--- config.mk ---
export PLATFORM = ihp-sg13g2
export DESIGN_NAME = fir3p_sequencer_flat
export DESIGN_NICKNAME = d
export VERILOG_FILES = /design/src/rtl/fir3p_pkg.sv /design/src/rtl/fir3p_if.sv /design/src/rtl/fir3p_coef_bank.sv /design/src/rtl/fir3p_sequencer.sv /design/src/flat_wrapper.sv
export SDC_FILE = /design/constraint.sdc
export NUM_CORES = 1
export LEC_CHECK = 0
export ABC_AREA = 1
export BUFFER_PORTS_ARGS = -buffer_cell sg13g2_buf_2
export CAP_MARGIN = 20
export CORE_MARGIN = 22
export CORE_UTILIZATION = 55
export CTS_CLUSTER_DIAMETER = 100
export DETAILED_ROUTE_END_ITERATION = 6
export GPL_ROUTABILITY_DRIVEN = 0
export PLACE_DENSITY = 0.81
export SLEW_MARGIN = 30
export SYNTH_ARGS = -nofsm -noshare
export SYNTH_HDL_FRONTEND = slang
export SYNTH_HIERARCHICAL = 1
export SYNTH_SLANG_ARGS = --single-unit
--- constraint.sdc ---
create_clock -name CLK -period 1.2 [get_ports CLK]
set_clock_uncertainty 0.1 [all_clocks]
set_input_delay 0.06 -clock CLK [delete_from_list [all_inputs] [get_ports CLK]]
set_output_delay 0.06 -clock CLK [all_outputs]
set_load 0.01 [all_outputs]
--- src/rtl/fir3p_pkg.sv ---
// Shared constants and encodings for the 3-parallel FIR input sequencer.
// Imported by the coefficient bank, the interface users and the sequencer top.
package fir3p_pkg;

   localparam int NBIT_DEF = 10;
   localparam int NTAP     = 11;
   localparam int ADDR_W   = 4;

   typedef enum logic [1:0] {
      RUN   = 2'd0,
      DRAIN = 2'd1,
      SWAP  = 2'd2
   } fsm_state_e;

   typedef enum logic [1:0] {
      LANE0 = 2'd0,
      LANE1 = 2'd1,
      LANE2 = 2'd2
   } lane_e;

endpackage

--- src/rtl/fir3p_if.sv ---
// Sample stream, coefficient config port and parallel filter-side outputs of fir3p_sequencer.
// Handshake: a sample transfers on a rising CLK edge where S_VALID && S_READY; S_READY never depends on S_VALID.
interface fir3p_if #(
   parameter int NBIT = 10
);
   logic            S_VALID;
   logic [NBIT-1:0] S_DATA;
   logic            S_READY;

   logic            CFG_WE;
   logic [3:0]      CFG_ADDR;
   logic [NBIT-1:0] CFG_DATA;
   logic            CFG_COMMIT;
   logic            CFG_BUSY;

   logic [NBIT-1:0] Din3k;
   logic [NBIT-1:0] Din3k1;
   logic [NBIT-1:0] Din3k2;
   logic            Vin;

   logic [NBIT-1:0] B0, B1, B2, B3, B4, B5, B6, B7, B8, B9, B10;

   modport master (
      output S_VALID, S_DATA, CFG_WE, CFG_ADDR, CFG_DATA, CFG_COMMIT,
      input  S_READY, CFG_BUSY, Din3k, Din3k1, Din3k2, Vin,
      input  B0, B1, B2, B3, B4, B5, B6, B7, B8, B9, B10
   );

   modport slave (
      input  S_VALID, S_DATA, CFG_WE, CFG_ADDR, CFG_DATA, CFG_COMMIT,
      output S_READY, CFG_BUSY, Din3k, Din3k1, Din3k2, Vin,
      output B0, B1, B2, B3, B4, B5, B6, B7, B8, B9, B10
   );
endinterface

--- src/rtl/fir3p_coef_bank.sv ---
// Shadow/active coefficient register pair: shadow is written over the config port,
// active drives the filter taps and is reloaded from shadow only on the swap strobe.
module fir3p_coef_bank
   import fir3p_pkg::*;
#(
   parameter int NBIT = NBIT_DEF
) (
   input  logic              clk,
   input  logic              rst_n,
   input  logic              we,
   input  logic [ADDR_W-1:0] addr,
   input  logic [NBIT-1:0]   wdata,
   input  logic              swap,
   output logic [NBIT-1:0]   coef [NTAP]
);

   logic [NBIT-1:0] shadow_q [NTAP];
   logic [NBIT-1:0] shadow_d [NTAP];
   logic [NBIT-1:0] active_q [NTAP];
   logic [NBIT-1:0] active_d [NTAP];

   always_comb begin
      shadow_d = shadow_q;
      active_d = active_q;
      // Addresses beyond the last tap are silently dropped.
      if (we && (addr < ADDR_W'(NTAP))) begin
         shadow_d[addr] = wdata;
      end
      if (swap) begin
         active_d = shadow_q;
      end
   end

   always_ff @(posedge clk or negedge rst_n) begin
      if (!rst_n) begin
         shadow_q <= '{default: '0};
         active_q <= '{default: '0};
      end else begin
         shadow_q <= shadow_d;
         active_q <= active_d;
      end
   end

   assign coef = active_q;

endmodule

--- src/rtl/fir3p_sequencer.sv ---
// Packs a serial sample stream into 3-sample parallel words for myfilter and swaps
// coefficient banks only after the filter pipeline has been drained.
module fir3p_sequencer
   import fir3p_pkg::*;
#(
   parameter int NBIT      = NBIT_DEF,
   parameter int DRAIN_CYC = 4
) (
   input  logic       CLK,
   input  logic       RST_n,
   fir3p_if.slave     bus,
   output fsm_state_e dbg_state
);

   localparam int CNT_W = (DRAIN_CYC < 1) ? 1 : $clog2(DRAIN_CYC + 1);

   fsm_state_e      state_q, state_d;
   lane_e           lane_q, lane_d;
   logic [NBIT-1:0] hold0_q, hold0_d;
   logic [NBIT-1:0] hold1_q, hold1_d;
   logic [NBIT-1:0] din0_q, din0_d;
   logic [NBIT-1:0] din1_q, din1_d;
   logic [NBIT-1:0] din2_q, din2_d;
   logic            vin_q, vin_d;
   logic            pend_q, pend_d;
   logic [CNT_W-1:0] cnt_q, cnt_d;

   logic            s_ready;
   logic            accept;
   logic            swap;
   logic [NBIT-1:0] coef [NTAP];

   always_comb begin
      state_d = state_q;
      lane_d  = lane_q;
      hold0_d = hold0_q;
      hold1_d = hold1_q;
      din0_d  = din0_q;
      din1_d  = din1_q;
      din2_d  = din2_q;
      vin_d   = 1'b0;
      pend_d  = pend_q;
      cnt_d   = cnt_q;
      s_ready = 1'b0;
      swap    = 1'b0;
      accept  = 1'b0;

      case (state_q)
         RUN: begin
            // An open group is allowed to complete before the drain begins.
            s_ready = !(pend_q && (lane_q == LANE0));
            if (pend_q && (lane_q == LANE0)) begin
               state_d = DRAIN;
               cnt_d   = CNT_W'(DRAIN_CYC - 1);
            end
         end
         DRAIN: begin
            if (cnt_q == '0) begin
               state_d = SWAP;
            end else begin
               cnt_d = cnt_q - CNT_W'(1);
            end
         end
         SWAP: begin
            swap    = 1'b1;
            pend_d  = 1'b0;
            state_d = RUN;
         end
         default: begin
            state_d = RUN;
         end
      endcase

      accept = bus.S_VALID && s_ready && RST_n;
      if (accept) begin
         case (lane_q)
            LANE0: begin
               hold0_d = bus.S_DATA;
               lane_d  = LANE1;
            end
            LANE1: begin
               hold1_d = bus.S_DATA;
               lane_d  = LANE2;
            end
            default: begin
               din0_d = hold0_q;
               din1_d = hold1_q;
               din2_d = bus.S_DATA;
               vin_d  = 1'b1;
               lane_d = LANE0;
            end
         endcase
      end

      if (bus.CFG_COMMIT && !pend_q) begin
         pend_d = 1'b1;
      end
   end

   always_ff @(posedge CLK or negedge RST_n) begin
      if (!RST_n) begin
         state_q <= RUN;
         lane_q  <= LANE0;
         hold0_q <= '0;
         hold1_q <= '0;
         din0_q  <= '0;
         din1_q  <= '0;
         din2_q  <= '0;
         vin_q   <= 1'b0;
         pend_q  <= 1'b0;
         cnt_q   <= '0;
      end else begin
         state_q <= state_d;
         lane_q  <= lane_d;
         hold0_q <= hold0_d;
         hold1_q <= hold1_d;
         din0_q  <= din0_d;
         din1_q  <= din1_d;
         din2_q  <= din2_d;
         vin_q   <= vin_d;
         pend_q  <= pend_d;
         cnt_q   <= cnt_d;
      end
   end

   // Config writes are frozen for the whole commit so the swapped bank is well defined.
   fir3p_coef_bank #(
      .NBIT (NBIT)
   ) u_coef_bank (
      .clk   (CLK),
      .rst_n (RST_n),
      .we    (bus.CFG_WE && !pend_q),
      .addr  (bus.CFG_ADDR),
      .wdata (bus.CFG_DATA),
      .swap  (swap),
      .coef  (coef)
   );

   assign bus.S_READY  = s_ready && RST_n;
   assign bus.CFG_BUSY = pend_q;
   assign bus.Din3k    = din0_q;
   assign bus.Din3k1   = din1_q;
   assign bus.Din3k2   = din2_q;
   assign bus.Vin      = vin_q;
   assign bus.B0       = coef[0];
   assign bus.B1       = coef[1];
   assign bus.B2       = coef[2];
   assign bus.B3       = coef[3];
   assign bus.B4       = coef[4];
   assign bus.B5       = coef[5];
   assign bus.B6       = coef[6];
   assign bus.B7       = coef[7];
   assign bus.B8       = coef[8];
   assign bus.B9       = coef[9];
   assign bus.B10      = coef[10];
   assign dbg_state    = state_q;

endmodule
--- src/flat_wrapper.sv ---
// flat-port wrapper written by rule: the top's interface ports become plain ports
module fir3p_sequencer_flat import fir3p_pkg::*;
#(
   parameter int NBIT      = NBIT_DEF,
   parameter int DRAIN_CYC = 4
)
  (CLK, RST_n, dbg_state, bus_S_VALID, bus_S_DATA, bus_CFG_WE, bus_CFG_ADDR, bus_CFG_DATA, bus_CFG_COMMIT, bus_S_READY, bus_CFG_BUSY, bus_Din3k, bus_Din3k1, bus_Din3k2, bus_Vin, bus_B0, bus_B1, bus_B2, bus_B3, bus_B4, bus_B5, bus_B6, bus_B7, bus_B8, bus_B9, bus_B10);
  fir3p_if #(.NBIT(NBIT)) bus_i ();
  input  logic CLK;
  input  logic RST_n;
  output fsm_state_e dbg_state;
  input wire logic [$bits(bus_i.S_VALID)-1:0] bus_S_VALID;
  input wire logic [$bits(bus_i.S_DATA)-1:0] bus_S_DATA;
  input wire logic [$bits(bus_i.CFG_WE)-1:0] bus_CFG_WE;
  input wire logic [$bits(bus_i.CFG_ADDR)-1:0] bus_CFG_ADDR;
  input wire logic [$bits(bus_i.CFG_DATA)-1:0] bus_CFG_DATA;
  input wire logic [$bits(bus_i.CFG_COMMIT)-1:0] bus_CFG_COMMIT;
  output wire logic [$bits(bus_i.S_READY)-1:0] bus_S_READY;
  output wire logic [$bits(bus_i.CFG_BUSY)-1:0] bus_CFG_BUSY;
  output wire logic [$bits(bus_i.Din3k)-1:0] bus_Din3k;
  output wire logic [$bits(bus_i.Din3k1)-1:0] bus_Din3k1;
  output wire logic [$bits(bus_i.Din3k2)-1:0] bus_Din3k2;
  output wire logic [$bits(bus_i.Vin)-1:0] bus_Vin;
  output wire logic [$bits(bus_i.B0)-1:0] bus_B0;
  output wire logic [$bits(bus_i.B1)-1:0] bus_B1;
  output wire logic [$bits(bus_i.B2)-1:0] bus_B2;
  output wire logic [$bits(bus_i.B3)-1:0] bus_B3;
  output wire logic [$bits(bus_i.B4)-1:0] bus_B4;
  output wire logic [$bits(bus_i.B5)-1:0] bus_B5;
  output wire logic [$bits(bus_i.B6)-1:0] bus_B6;
  output wire logic [$bits(bus_i.B7)-1:0] bus_B7;
  output wire logic [$bits(bus_i.B8)-1:0] bus_B8;
  output wire logic [$bits(bus_i.B9)-1:0] bus_B9;
  output wire logic [$bits(bus_i.B10)-1:0] bus_B10;
  assign bus_i.S_VALID = bus_S_VALID;
  assign bus_i.S_DATA = bus_S_DATA;
  assign bus_i.CFG_WE = bus_CFG_WE;
  assign bus_i.CFG_ADDR = bus_CFG_ADDR;
  assign bus_i.CFG_DATA = bus_CFG_DATA;
  assign bus_i.CFG_COMMIT = bus_CFG_COMMIT;
  assign bus_S_READY = bus_i.S_READY;
  assign bus_CFG_BUSY = bus_i.CFG_BUSY;
  assign bus_Din3k = bus_i.Din3k;
  assign bus_Din3k1 = bus_i.Din3k1;
  assign bus_Din3k2 = bus_i.Din3k2;
  assign bus_Vin = bus_i.Vin;
  assign bus_B0 = bus_i.B0;
  assign bus_B1 = bus_i.B1;
  assign bus_B2 = bus_i.B2;
  assign bus_B3 = bus_i.B3;
  assign bus_B4 = bus_i.B4;
  assign bus_B5 = bus_i.B5;
  assign bus_B6 = bus_i.B6;
  assign bus_B7 = bus_i.B7;
  assign bus_B8 = bus_i.B8;
  assign bus_B9 = bus_i.B9;
  assign bus_B10 = bus_i.B10;
  fir3p_sequencer #(.NBIT(NBIT), .DRAIN_CYC(DRAIN_CYC)) u_core (.CLK(CLK), .RST_n(RST_n), .bus(bus_i), .dbg_state(dbg_state));
endmodule
==> key figures, run 1 <==
Clocking
  – Sink Count: 279
  – H-tree depth: 3
  – CTS tree: built
  – Clk Latency, worst-skew pair: roughly 300 ps
  – Worst-path clk slew: ~30 ps
  – Cts bufs inserted: 44
  – CTS root buffer: buf_8
  – Longest Clk Path Bufs: 3

Detailed routing
  – DRC errors left: 0
  – Drt first pass iters: 4
  – Drt wl/cell: 31.5 um
  – DRT Wirelength: 45700 um
  – Antenna Nets Post-Route: 0
  – Initial DRC count: 557
  – Vias/cell: just over 6
  – Vias: roughly 9.0k

STA
  – Worst Max-Slew Pin Slew: 246 ps
  – Max-fanout violation count: 0
  – Worst hold slack: 85.9 ps
  – Slew Viols, Final: 0
  – Period utilization: approximately 99%
  – Final Hold Fails: 0
  – Setup violations, final: 0
  – RSZ-0062 raised after global routing: yes
  – Crit path time final: 1190 ps
  – Setup TNS: 0 ps
  – Slew headroom: between 90 and 100%
  – F_max: about 840 MHz

Final layout
  – Final core occ: a little over two thirds
  – Filler cells: ~1.6k
  – Non-Filler Instances: 1450
  – Fin nets: 1475
  – Fraction of layout cells with a size suffix above 1: a little over a third
  – # diodes: 0
  – Syn-to-layout area delta: 23.4%

Floorplan
  – Core ar.: slightly below 40000 um2
  – Die Ht: 245 um
  – N_taps: 0
  – Die area: between 50000 and 60000 um2
  – Ports: roughly 170
  – Row Count: between 50 and 60
  – Die Wd: between 200 and 250 um
  – Initial Utilization: around 56%

Worst hold path
  – Worst Min Path Start: RST_n
  – WHS Path Cells: 6
  – Hold/Removal Path Class: in -> reg

Global routing
  – Overflow after GRT: 0
  – Busiest layer in global routing: Metal2
  – Initial antenna violation count: 0
  – First-pass GRT wire length: 66300 um
  – GR Util All Layers: under 10%
  – GRT Metal4 Usage: less than 1%
  – Grt Metal3 use: 14.0%
  – Grt Metal2 use: between 20% and 30%
  – Number of global-route vias before repair: about 9k
  – Pin count of the biggest net entering global routing: 9

Logic synthesis
  – Synth Register Bits: approximately 280
  – Area of the mapped netlist: ~22000 um2
  – Post-synth cell types: 22
  – Register area share after synthesis: between 60% and 70%
  – Syn_area_per_cell: 20.5 um2
  – Total nets after synthesis: 1110
  – Syn Inst Count: 1081
  – Yosys warning count: 5

Worst setup path
  – Delay of the slowest critical-path stage: between 150 and 200 ps
  – CP cell instances: nor2_2 -> nand2_2 -> nor2_2 -> buf_1 -> nand3_1 -> buf_8 -> buf_2 -> nand2_1 -> nand2_1
  – WP data required: ~1300 ps
  – Reg-to-Reg Start: u_core/dbg_state[1]$_DFFE_PN0P_
  – Reg2Reg Depth: 9
  – Crit-path max FO: 8
  – Critical Path AT: 1270 ps
  – CP max stage cell: dfrbpq_2
  – Crit path from: u_core/dbg_state[1]$_DFFE_PN0P_
  – CP Capture Type: flip-flop
  – Setup CP Type: reg -> reg
  – CP Launch Type: flip-flop

Place
  – Port buffer count: ~170
  – Hpwl dp: about 33000 um
  – Placed cells: roughly 1.4k

Run
  – Maxcap violations: 0

Power
  – Pleak: 1000 nW
  – VDD IR max: between 0.02 and 0.03 V
  – PwrDens: around 1200 nW/um2
  – Tot Pwr: around 32 mW

Outcome
  – Outcome: finished clean
## path summary, 6_finish.rpt
check,end,slack [ps]
min in group asynchronous,u_core/lane_q[1]$_DFFE_PN0P_,130
worst max-delay path,u_core/bus.Din3k1[2]$_DFFE_PN0P_,10
worst min-delay path,u_core/hold0_q[8]$_DFFE_PN0P_,90
worst max register to register,u_core/bus.Din3k1[2]$_DFFE_PN0P_,10
max in group asynchronous,u_core/u_coef_bank/shadow_q[18]$_DFFE_PN0P_,70
worst min register to register,u_core/cnt_q[2]$_DFFE_PN0P_,180
## timing repair
item / 4_1_cts / 5_1_grt
hold buffers: 27 / 0
resized for setup: 7 / 43
pin swaps: 1 / 8
hold endpoints to repair: 101 / 0
setup endpoints to repair: 34 / 82
setup buffers: 2 / 8
gates cloned: 0 / 0
## layout by cell type (no fill, tap or decap)
master / count
nor3_2: 32
nand2_1: 162
nand4_1: 61
mux2_1: 80
nor2_2: 18
buf_4: 18
inv_4: 2
a21oi_1: 32
buf_16: 40
buf_1: 112
nor2b_1: 22
buf_2: 215
nand3b_1: 1
nor3_1: 1
inv_2: 3
buf_8: 43
dfrbpq_2: 4
dlygate4sd3_1: 27
nor2_1: 55
nand3_1: 74
dfrbpq_1: 275
o21ai_1: 3
inv_1: 39
nand2_2: 120
nor2b_2: 11
## synth_stat cells, drive strengths merged
cell type,instances,area share (%)
nand2,282,11
dfrbpq,279,62
buf,87,5.3
mux2,80,6.6
nand3,74,3.0
nor2,73,2.7
nand4,61,3.0
inv,43,1.1
nor2b,33,1.5
nor3,33,2.4
a21oi,32,1.3
o21ai,3,0.12
nand3b,1,0.057
## kinds of logic (layout without fill, tap and decap cells)
family | count (synthesis) | after routing | synth area share (%)
mux | 80 | 80 | 6.56
flops | 279 | 279 | 61.8
buf+inv | 130 | 499 | 6.41
compound gates | 35 | 35 | 1.44
simple gates | 557 | 557 | 23.8
## state kept, by name (all words and copies together), names as in the netlist, 3 cells and up
signal	flops
u_core/bus.Din3k1	10
u_core/bus.Din3k2	10
u_core/cnt_q	3
u_core/bus.Din3k	10
u_core/hold0_q	10
u_core/hold1_q	10
u_core/u_coef_bank/shadow_q	110
u_core/u_coef_bank/coef	110
## through the flow
step           setup slack [ps]  cell area [um2]
4_1_cts                   -32.4            27000
6_report                   11.1            27300
5_1_grt                   -62.6            27300
3_3_place_gp               28.2            24500
2_1_floorplan               126            22100
3_5_place_dp              -23.8            24500
## power breakdown
| part | total [mW] | switching, mW | internal (mW) |
|---|---|---|---|
| registers | 18.4 | 1.30 | 17.1 |
| logic | 5.95 | 2.92 | 3.03 |
| clock network | 8.09 | 2.72 | 5.38 |
| total | 32.4 | 6.94 | 25.5 |
## routing by layer
metal	up-vias	wire length [um]
Metal1	4529	-
Metal5	-	23
Metal2	4253	25600
Metal4	4	1680
Metal3	236	18400
## final cells by class
cell class | count | area [um2] | share of cell area [%]
clock buffers | 49 | 2030 | 7.43
clock inverters | 1 | 5.44 | 0.0199
inverters | 43 | 250 | 0.917
multi-input cells | 672 | 7070 | 25.9
flip-flops and latches | 279 | 13700 | 50.1
repair buffers | 406 | 4270 | 15.6
## critical path: cells and delay by family (launching register included)
family        cells  cell delay (ps)
buf+inv           3              320
simple gates      6              470
flops             1              190
No activity file was read; power rests on OpenSTA's default activity.
==> run 2: changes to the inputs <==
--- a/config.mk
+++ b/config.mk
@@ -11,4 +11,5 @@
 export CORE_MARGIN = 22
 export CORE_UTILIZATION = 55
+export CTS_BUF_LIST = sg13g2_buf_16
 export CTS_CLUSTER_DIAMETER = 100
 export DETAILED_ROUTE_END_ITERATION = 6
==> constraint.sdc (replaced) <==
create_clock -name CLK -period 1.2 [get_ports CLK]
set_clock_uncertainty 0.1 [all_clocks]
set_input_delay 0.12 -clock CLK [delete_from_list [all_inputs] [get_ports CLK]]
set_output_delay 0.12 -clock CLK [all_outputs]
set_load 0.01 [all_outputs]
==> run 2 against run 1 <==
  * Maximum frequency rose by 1.9%
  * Clock power rose by 7.5%
  * Critical path type is now in -> reg
  * Register-to-register slack improved by 30 ps
  * Final cell count fell by 0.14%
  * Hold slack got worse by 67 ps
  * Core utilization fell by 0.27 points
  * Wire length fell by 2.1%
  * Non-clock buffer count fell by 2
==> key figures, run 2 (synthesis results as in run 1) <==
STA
  – Period utilization: 97.2% (was 99.1%)
  – Crit path time final: 1170 ps (was 1190 ps)
  – Slew headroom: 89.9% (was 90.2%)
  – Setup TNS: 0 ps (unchanged)
  – RSZ-0062 raised after global routing: yes (unchanged)
  – F_max: 857 MHz (was 841 MHz)
  – Slew Viols, Final: 0 (unchanged)
  – Final Hold Fails: 0 (unchanged)
  – Max-fanout violation count: 0 (unchanged)
  – Setup violations, final: 0 (unchanged)
  – Worst Max-Slew Pin Slew: 253 ps (was 246 ps)

Final layout
  – Fraction of layout cells with a size suffix above 1: 33.2% (was 34.9%)
  – Commonest non-fill, non-tap cell in the layout: dfrbpq_1 (unchanged)
  – Fin nets: 1473 (was 1475)
  – # diodes: 0 (unchanged)
  – Commonest cells after routing, fill and taps aside: dfrbpq_1, buf_2, nand2_1 (unchanged)
  – Syn-to-layout area delta: 23.0% (was 23.4%)

Clocking
  – Worst-path clk slew: 20 ps (was 30 ps)
  – CTS tree: built (unchanged)
  – Clk Latency, worst-skew pair: 260 ps (was 300 ps)
  – Sink Count: 279 (unchanged)
  – Longest Clk Path Bufs: 3 (unchanged)
  – H-tree depth: 3 (unchanged)
  – Cts bufs inserted: 44 (unchanged)
  – CTS root buffer: buf_16 (was buf_8)

Global routing
  – Busiest layer in global routing: Metal2 (unchanged)
  – Number of global-route vias before repair: 8963 (was 9017)
  – Initial antenna violation count: 0 (unchanged)
  – GRT Metal4 Usage: 0.103% (was 0.280%)
  – First-pass GRT wire length: 66500 um (was 66300 um)
  – Grt Metal3 use: 14.3% (was 14.0%)
  – Overflow after GRT: 0 (unchanged)
  – Pin count of the biggest net entering global routing: 9 (unchanged)
  – Grt Metal2 use: 25.4% (was 25.8%)
  – GR Util All Layers: 9.66% (was 9.70%)

Detailed routing
  – Drt wl/cell: 30.9 um (was 31.5 um)
  – DRT Wirelength: 44700 um (was 45700 um)
  – Antenna Nets Post-Route: 0 (unchanged)
  – Vias/cell: 6.13 (was 6.22)
  – Initial DRC count: 475 (was 557)
  – Drt first pass iters: 4 (unchanged)
  – DRC errors left: 0 (unchanged)
  – Vias: 8870 (was 9022)

Worst setup path
  – CP max stage cell: dlygate4sd3_1 (was dfrbpq_2)
  – CP Capture Type: flip-flop (unchanged)
  – Setup CP Type: in -> reg (was reg -> reg)
  – WP data required: 1240 ps (was 1280 ps)
  – CP cell instances: dlygate4sd3_1 -> buf_2 -> nor3_2 -> buf_8 -> buf_8 -> nand2_2 -> buf_2 -> nand2_2 -> nand2_1 (was nor2_2 -> nand2_2 -> nor2_2 -> buf_1 -> nand3_1 -> buf_8 -> buf_2 -> nand2_1 -> nand2_1)
  – Delay of the slowest critical-path stage: 380 ps (was 190 ps)
  – Crit-path max FO: 8 (unchanged)
  – CP Launch Type: input pin (was flip-flop)
  – Critical Path AT: 1210 ps (was 1270 ps)
  – Crit path max-delay family: buffers and inverters (was simple AND/OR/NAND/NOR gates)
  – Critical path buffer and inverter count: 5 (was 3)

Floorplan
  – N_taps: 0 (unchanged)
  – Initial Utilization: 56.2% (unchanged)
  – Die area: 59800 um2 (unchanged)
  – Die Wd: 245 um (unchanged)
  – Die Ht: 245 um (unchanged)
  – Ports: 174 (unchanged)
  – Row Count: 52 (unchanged)
  – Core ar.: 39300 um2 (unchanged)

Power
  – PwrDens: 1210 nW/um2 (was 1190 nW/um2)
  – Pleak: 998 nW (was 1000 nW)
  – Tot Pwr: 32.9 mW (was 32.4 mW)
  – VDD IR max: 0.0157 V (was 0.0259 V)

Outcome
  – Outcome: finished clean (unchanged)

Run
  – Maxcap violations: 0 (unchanged)

Place
  – Port buffer count: 173 (unchanged)
  – Hpwl dp: 33100 um (was 32900 um)

Worst hold path
  – Hold/Removal Path Class: in -> reg (unchanged)
==> run 2: cell types whose count changed in the layout (fill, tap and decap cells not counted) <==
cell and change:
buf_1 +22, buf_16 +9, buf_4 -8, buf_8 -16, dfrbpq_1 +1, dfrbpq_2 -1, dlygate4sd3_1 -9, inv_1 +1
inv_2 -1, nand2_1 +8, nand2_2 -8
==> run 2: repair_timing <==
action | in CTS | in global routing
gates resized for setup | 6 | 22
cloned | 0 | 0
hold endpoints to repair | 48 | 0
endpoints found under the setup margin | 12 | 70
pin swaps | 1 | 3
hold buffers | 18 | 0
setup buffers | 2 | 5
==> run 2: metrics by stage <==
step                cell area (um2)  setup slack, ps  hold WS, ps  std cells  util, %
finish                        27200             33.4         19.1       1448     69.1
global route                  27200            -34.0         3.17       1448     69.1
CTS                           27100            -23.3        0.197       1443     68.8
floorplan                     22100              126          117       1081        -
detailed placement            24500            -69.1          166       1373     62.3
global placement              24500            -29.5          161       1372     62.3
==> run 2: layout make-up <==
| type | instances | area (um2) |
|---|---|---|
| Clock inverter | 1 | 5.44 |
| Multi-Input combinational cell | 672 | 7040 |
| Inverter | 43 | 249 |
| Timing Repair Buffer | 404 | 4000 |
| Sequential cell | 279 | 13700 |
| Fill cell | 1675 | 12200 |
| Clock buffer | 49 | 2220 |
==> run 2: worst paths after layout <==
check	endpoint	from	cells after the start	slack, ps
setup / recovery	u_core/u_coef_bank/shadow_q[97]$_DFFE_PN0P_	bus_CFG_ADDR[2]	9	30
hold / removal	u_core/u_coef_bank/shadow_q[103]$_DFFE_PN0P_	bus_CFG_DATA[3]	3	20
setup reg to reg	u_core/hold0_q[7]$_DFFE_PN0P_	u_core/dbg_state[1]$_DFFE_PN0P_	7	40
hold reg to reg	u_core/cnt_q[2]$_DFFE_PN0P_	u_core/cnt_q[2]$_DFFE_PN0P_	2	170
max in group asynchronous	u_core/hold1_q[4]$_DFFE_PN0P_	RST_n	5	210
min in group asynchronous	u_core/u_coef_bank/coef[64]$_DFFE_PN0P_	RST_n	1	40
==> run 2: power breakdown <==
group | switching (mW) | internal (mW) | total, mW
clock network | 2.77 | 5.94 | 8.70
registers | 1.29 | 17.1 | 18.4
logic | 2.90 | 2.97 | 5.87
==> run 2: metal layers <==
layer   wire (um)  vias up
Metal1          -     4522
Metal2      25500     4167
Metal4        906        0
Metal5          0        -
Metal3      18400      181
==> run 2: worst min-delay path: stages <==
cell,delay [ps]
buf_2,110
nand3_1,60
nand2_1,40
==> run 3: changes to the inputs <==
--- a/config.mk
+++ b/config.mk
@@ -6,5 +6,4 @@
 export NUM_CORES = 1
 export LEC_CHECK = 0
-export ABC_AREA = 1
 export BUFFER_PORTS_ARGS = -buffer_cell sg13g2_buf_2
 export CAP_MARGIN = 20
@@ -15,5 +14,6 @@
 export DETAILED_ROUTE_END_ITERATION = 6
 export GPL_ROUTABILITY_DRIVEN = 0
-export PLACE_DENSITY = 0.81
+export HOLD_SLACK_MARGIN = 0.1
+export PLACE_DENSITY = 0.83
 export SLEW_MARGIN = 30
 export SYNTH_ARGS = -nofsm -noshare
==> constraint.sdc (replaced) <==
create_clock -name CLK -period 1.2 [get_ports CLK]
set_clock_uncertainty 0.1 [all_clocks]
set_input_delay 0.18 -clock CLK [delete_from_list [all_inputs] [get_ports CLK]]
set_output_delay 0.18 -clock CLK [all_outputs]
set_load 0.01 [all_outputs]
==> run 3 against run 2 <==
  * Core utilization rose by 1.8 points
  * Synthesized area is 11% lower
  * Final cell count shrank 32%
==> key figures, run 3 <==
Power
  – Pleak: 881 nW (was 998 nW)
  – PwrDens: 1230 nW/um2 (was 1210 nW/um2)
  – VDD IR max: 0.0129 V (was 0.0157 V)

Worst setup path
  – Setup CP Type: in -> reg (unchanged)
  – FF-to-FF setup slack: 40 ps (about the same)
  – WP data required: 1240 ps (about the same)
  – Delay of the slowest critical-path stage: 350 ps (was 380 ps)
  – Reg-to-Reg Start: u_core/bus.CFG_BUSY$_DFFE_PN0P_ (was u_core/dbg_state[1]$_DFFE_PN0P_)
  – Worst R2R End: u_core/u_coef_bank/shadow_q[3]$_DFFE_PN0P_ (was u_core/hold0_q[7]$_DFFE_PN0P_)
  – Critical Path AT: 1230 ps (was 1210 ps)
  – CP Capture Type: flip-flop (unchanged)
  – Reg2Reg Depth: 6 (was 7)
  – CP Launch Type: input pin (unchanged)
  – CP cell instances: dlygate4sd3_1 -> buf_2 -> nand2_2 -> nor4_2 -> buf_8 -> mux2_2 (was dlygate4sd3_1 -> buf_2 -> nor3_2 -> buf_8 -> buf_8 -> nand2_2 -> buf_2 -> nand2_2 -> nand2_1)
  – Crit-path max FO: 8 (unchanged)
  – CP max stage cell: dlygate4sd3_1 (unchanged)

Outcome
  – Outcome: finished clean (unchanged)

Worst hold path
  – WHS Path Cells: 4 (was 3)
  – Hold/Removal Path Class: in -> reg (unchanged)
  – Endpoint, Worst Hold: u_core/lane_q[0]$_DFFE_PN0P_ (was u_core/u_coef_bank/shadow_q[103]$_DFFE_PN0P_)
  – Worst Min Path Start: RST_n (was bus_CFG_DATA[3])

Floorplan
  – Row Count: 49 (was 52)
  – Die Wd: 233 um (was 245 um)
  – Die area: 54300 um2 (was 59800 um2)
  – Die Ht: 233 um (was 245 um)
  – N_taps: 0 (unchanged)
  – Ports: 174 (unchanged)
  – Core ar.: 34900 um2 (was 39300 um2)
  – Initial Utilization: 56.3% (was 56.2%)

Clocking
  – H-tree depth: 3 (unchanged)
  – Longest Clk Path Bufs: 3 (unchanged)
  – Worst-path clk slew: 20 ps (about the same)
  – Cts bufs inserted: 44 (unchanged)
  – Clk Latency, worst-skew pair: 260 ps (about the same)
  – CTS root buffer: buf_16 (unchanged)
  – Sink Count: 279 (unchanged)
  – CTS tree: built (unchanged)

Logic synthesis
  – Synth area leader: dfrbpq_1 (unchanged)
  – Register area share after synthesis: 69.5% (was 61.8%)
  – Synth area leaders: dfrbpq_1, mux2_1, mux2_2 (was dfrbpq_1, mux2_1, nand2_1)
  – Syn Inst Count: 644 (was 1081)
  – Main synth FF type: dfrbpq_1 (unchanged)
  – Total nets after synthesis: 673 (was 1110)
  – Synth top area share: 69.5% (was 61.8%)
  – Post-synth cell types: 26 (was 22)
  – Synth Register Bits: 279 (unchanged)
  – Top post-synthesis cells by count: dfrbpq_1, mux2_1, mux2_2 (was dfrbpq_1, nand2_1, nand2_2)
  – Syn_area_per_cell: 30.5 um2 (was 20.5 um2)
  – Yosys warning count: 5 (unchanged)
  – Count leader, synth: dfrbpq_1 (unchanged)
  – Area of the mapped netlist: 19700 um2 (was 22100 um2)

Final layout
  – Commonest cells after routing, fill and taps aside: dfrbpq_1, mux2_1, buf_2 (was dfrbpq_1, buf_2, nand2_1)
  – Syn-to-layout area delta: 26.0% (was 23.0%)
  – Fraction of layout cells with a size suffix above 1: 33.6% (was 33.2%)
  – Commonest non-fill, non-tap cell in the layout: dfrbpq_1 (unchanged)
  – # diodes: 0 (unchanged)
  – Fin nets: 1008 (was 1473)
  – Non-Filler Instances: 983 (was 1448)

STA
  – Crit path time final: 1190 ps (was 1170 ps)
  – Setup violations, final: 0 (unchanged)
  – Slew Viols, Final: 0 (unchanged)
  – Final Hold Fails: 0 (unchanged)
  – Worst Max-Slew Pin Slew: 269 ps (was 253 ps)
  – Max-fanout violation count: 0 (unchanged)
  – Slew headroom: 89.3% (was 89.9%)
  – Period utilization: 99.0% (was 97.2%)
  – F_max: 842 MHz (was 857 MHz)
  – RSZ-0062 raised after global routing: yes (unchanged)
  – Worst hold slack: 123 ps (was 19.1 ps)

Place
  – Port buffer count: 173 (unchanged)
  – Hpwl dp: 27200 um (was 33100 um)
  – Placed cells: 913 (was 1373)

Detailed routing
  – Vias: 6115 (was 8870)
  – DRC errors left: 0 (unchanged)
  – WL Metal4: 224 um (was 906 um)
  – Drt first pass iters: 4 (unchanged)
  – Vias/cell: 6.22 (was 6.13)
  – Metal2 WL: 19600 um (was 25500 um)
  – Initial DRC count: 216 (was 475)
  – Antenna Nets Post-Route: 0 (unchanged)
  – Metal3 WL: 17000 um (was 18400 um)
  – Drt wl/cell: 37.4 um (was 30.9 um)
  – DRT Wirelength: 36800 um (was 44700 um)

Global routing
  – GR Util All Layers: 8.87% (was 9.66%)
  – Overflow after GRT: 0 (unchanged)
  – Pin count of the biggest net entering global routing: 9 (unchanged)
  – Number of global-route vias before repair: 6807 (was 8963)
  – First-pass GRT wire length: 54400 um (was 66500 um)
  – Initial antenna violation count: 0 (unchanged)

Run
  – Maxcap violations: 0 (unchanged)
## run 3: cell count changes after synthesis, moves of 31 or more
cell     delta
nand2_1   -167
mux2_1    +159
nand2_2   -110
nand3_1    -71
nand4_1    -59
nor2_1     -45
inv_1      -36
mux2_2     +31
## run 3: worst max-delay path, delay by kind of cell
family	cells	cell delay [ps]
buf+inv	3	590
simple gates	2	280
mux	1	170
## run 3: layout make-up
class / count / area (um2)
Sequential cell: 279 / 13700
Fill cell: 1295 / 10200
Multi-Input combinational cell: 322 / 5510
Timing Repair Buffer: 328 / 3340
Clock buffer: 49 / 2220
Inverter: 4 / 21.8
Clock inverter: 1 / 5.44
## run 3: kinds of logic after synthesis
| group | after synthesis | share of synthesized area [%] |
|---|---|---|
| simple gates | 45 | 2.26 |
| mux | 270 | 25.2 |
| buf+inv | 43 | 2.65 |
| compound gates | 7 | 0.351 |
| flops | 279 | 69.5 |
## run 3: how the worst max path moves through the flow
stage / from / end / slack, ps / depth (start not counted)
2_1_floorplan: u_core/bus.CFG_BUSY$_DFFE_PN0P_ / u_core/u_coef_bank/shadow_q[30]$_DFFE_PN0P_ / 60 / 5
3_3_place_gp: bus_CFG_WE / u_core/u_coef_bank/shadow_q[70]$_DFFE_PN0P_ / -130 / 7
3_5_place_dp: bus_CFG_WE / u_core/u_coef_bank/shadow_q[70]$_DFFE_PN0P_ / -140 / 7
4_1_cts: u_core/dbg_state[1]$_DFFE_PN0P_ / u_core/u_coef_bank/coef[73]$_DFFE_PN0P_ / 0.5 / 6
5_1_grt: u_core/bus.CFG_BUSY$_DFFE_PN0P_ / u_core/u_coef_bank/shadow_q[3]$_DFFE_PN0P_ / -50 / 6
6_report: bus_S_VALID / u_core/hold1_q[0]$_DFFE_PN0P_ / 10 / 6
## run 3: layer usage
layer	part of all wire (%)	up-vias	global-route usage [%]
Metal2	53	2895	21.5
Metal4	0.61	0	0
Metal3	46	34	14.7
Metal5	0	-	0
Metal1	-	3186	-
## run 3: where the power goes
part	switching, mW	internal [mW]
registers	1.10	16.5
clock network	2.71	5.93
logic	1.71	2.62
## run 3: timing repair
item                       in CTS  in global routing
setup endpoints to repair      32                 68
setup buffers                   0                  2
resized for setup               8                 12
pin swaps                       1                  2
hold endpoints to repair       55                  0
hold buffers                   18                  0
## run 3: per-stage QoR
stage	worst slack [ps]	power, mW	setup TNS (ps)	util [%]	cell area, um2
CTS	0.479	30.6	0	70.7	24700
global placement	-129	21.7	-5960	63.3	22100
detailed placement	-137	21.9	-8640	63.4	22100
finish	12.2	30.6	0	70.9	24800
floorplan	62.6	19.7	0	-	19700
global route	-46.2	31.5	-357	70.9	24800
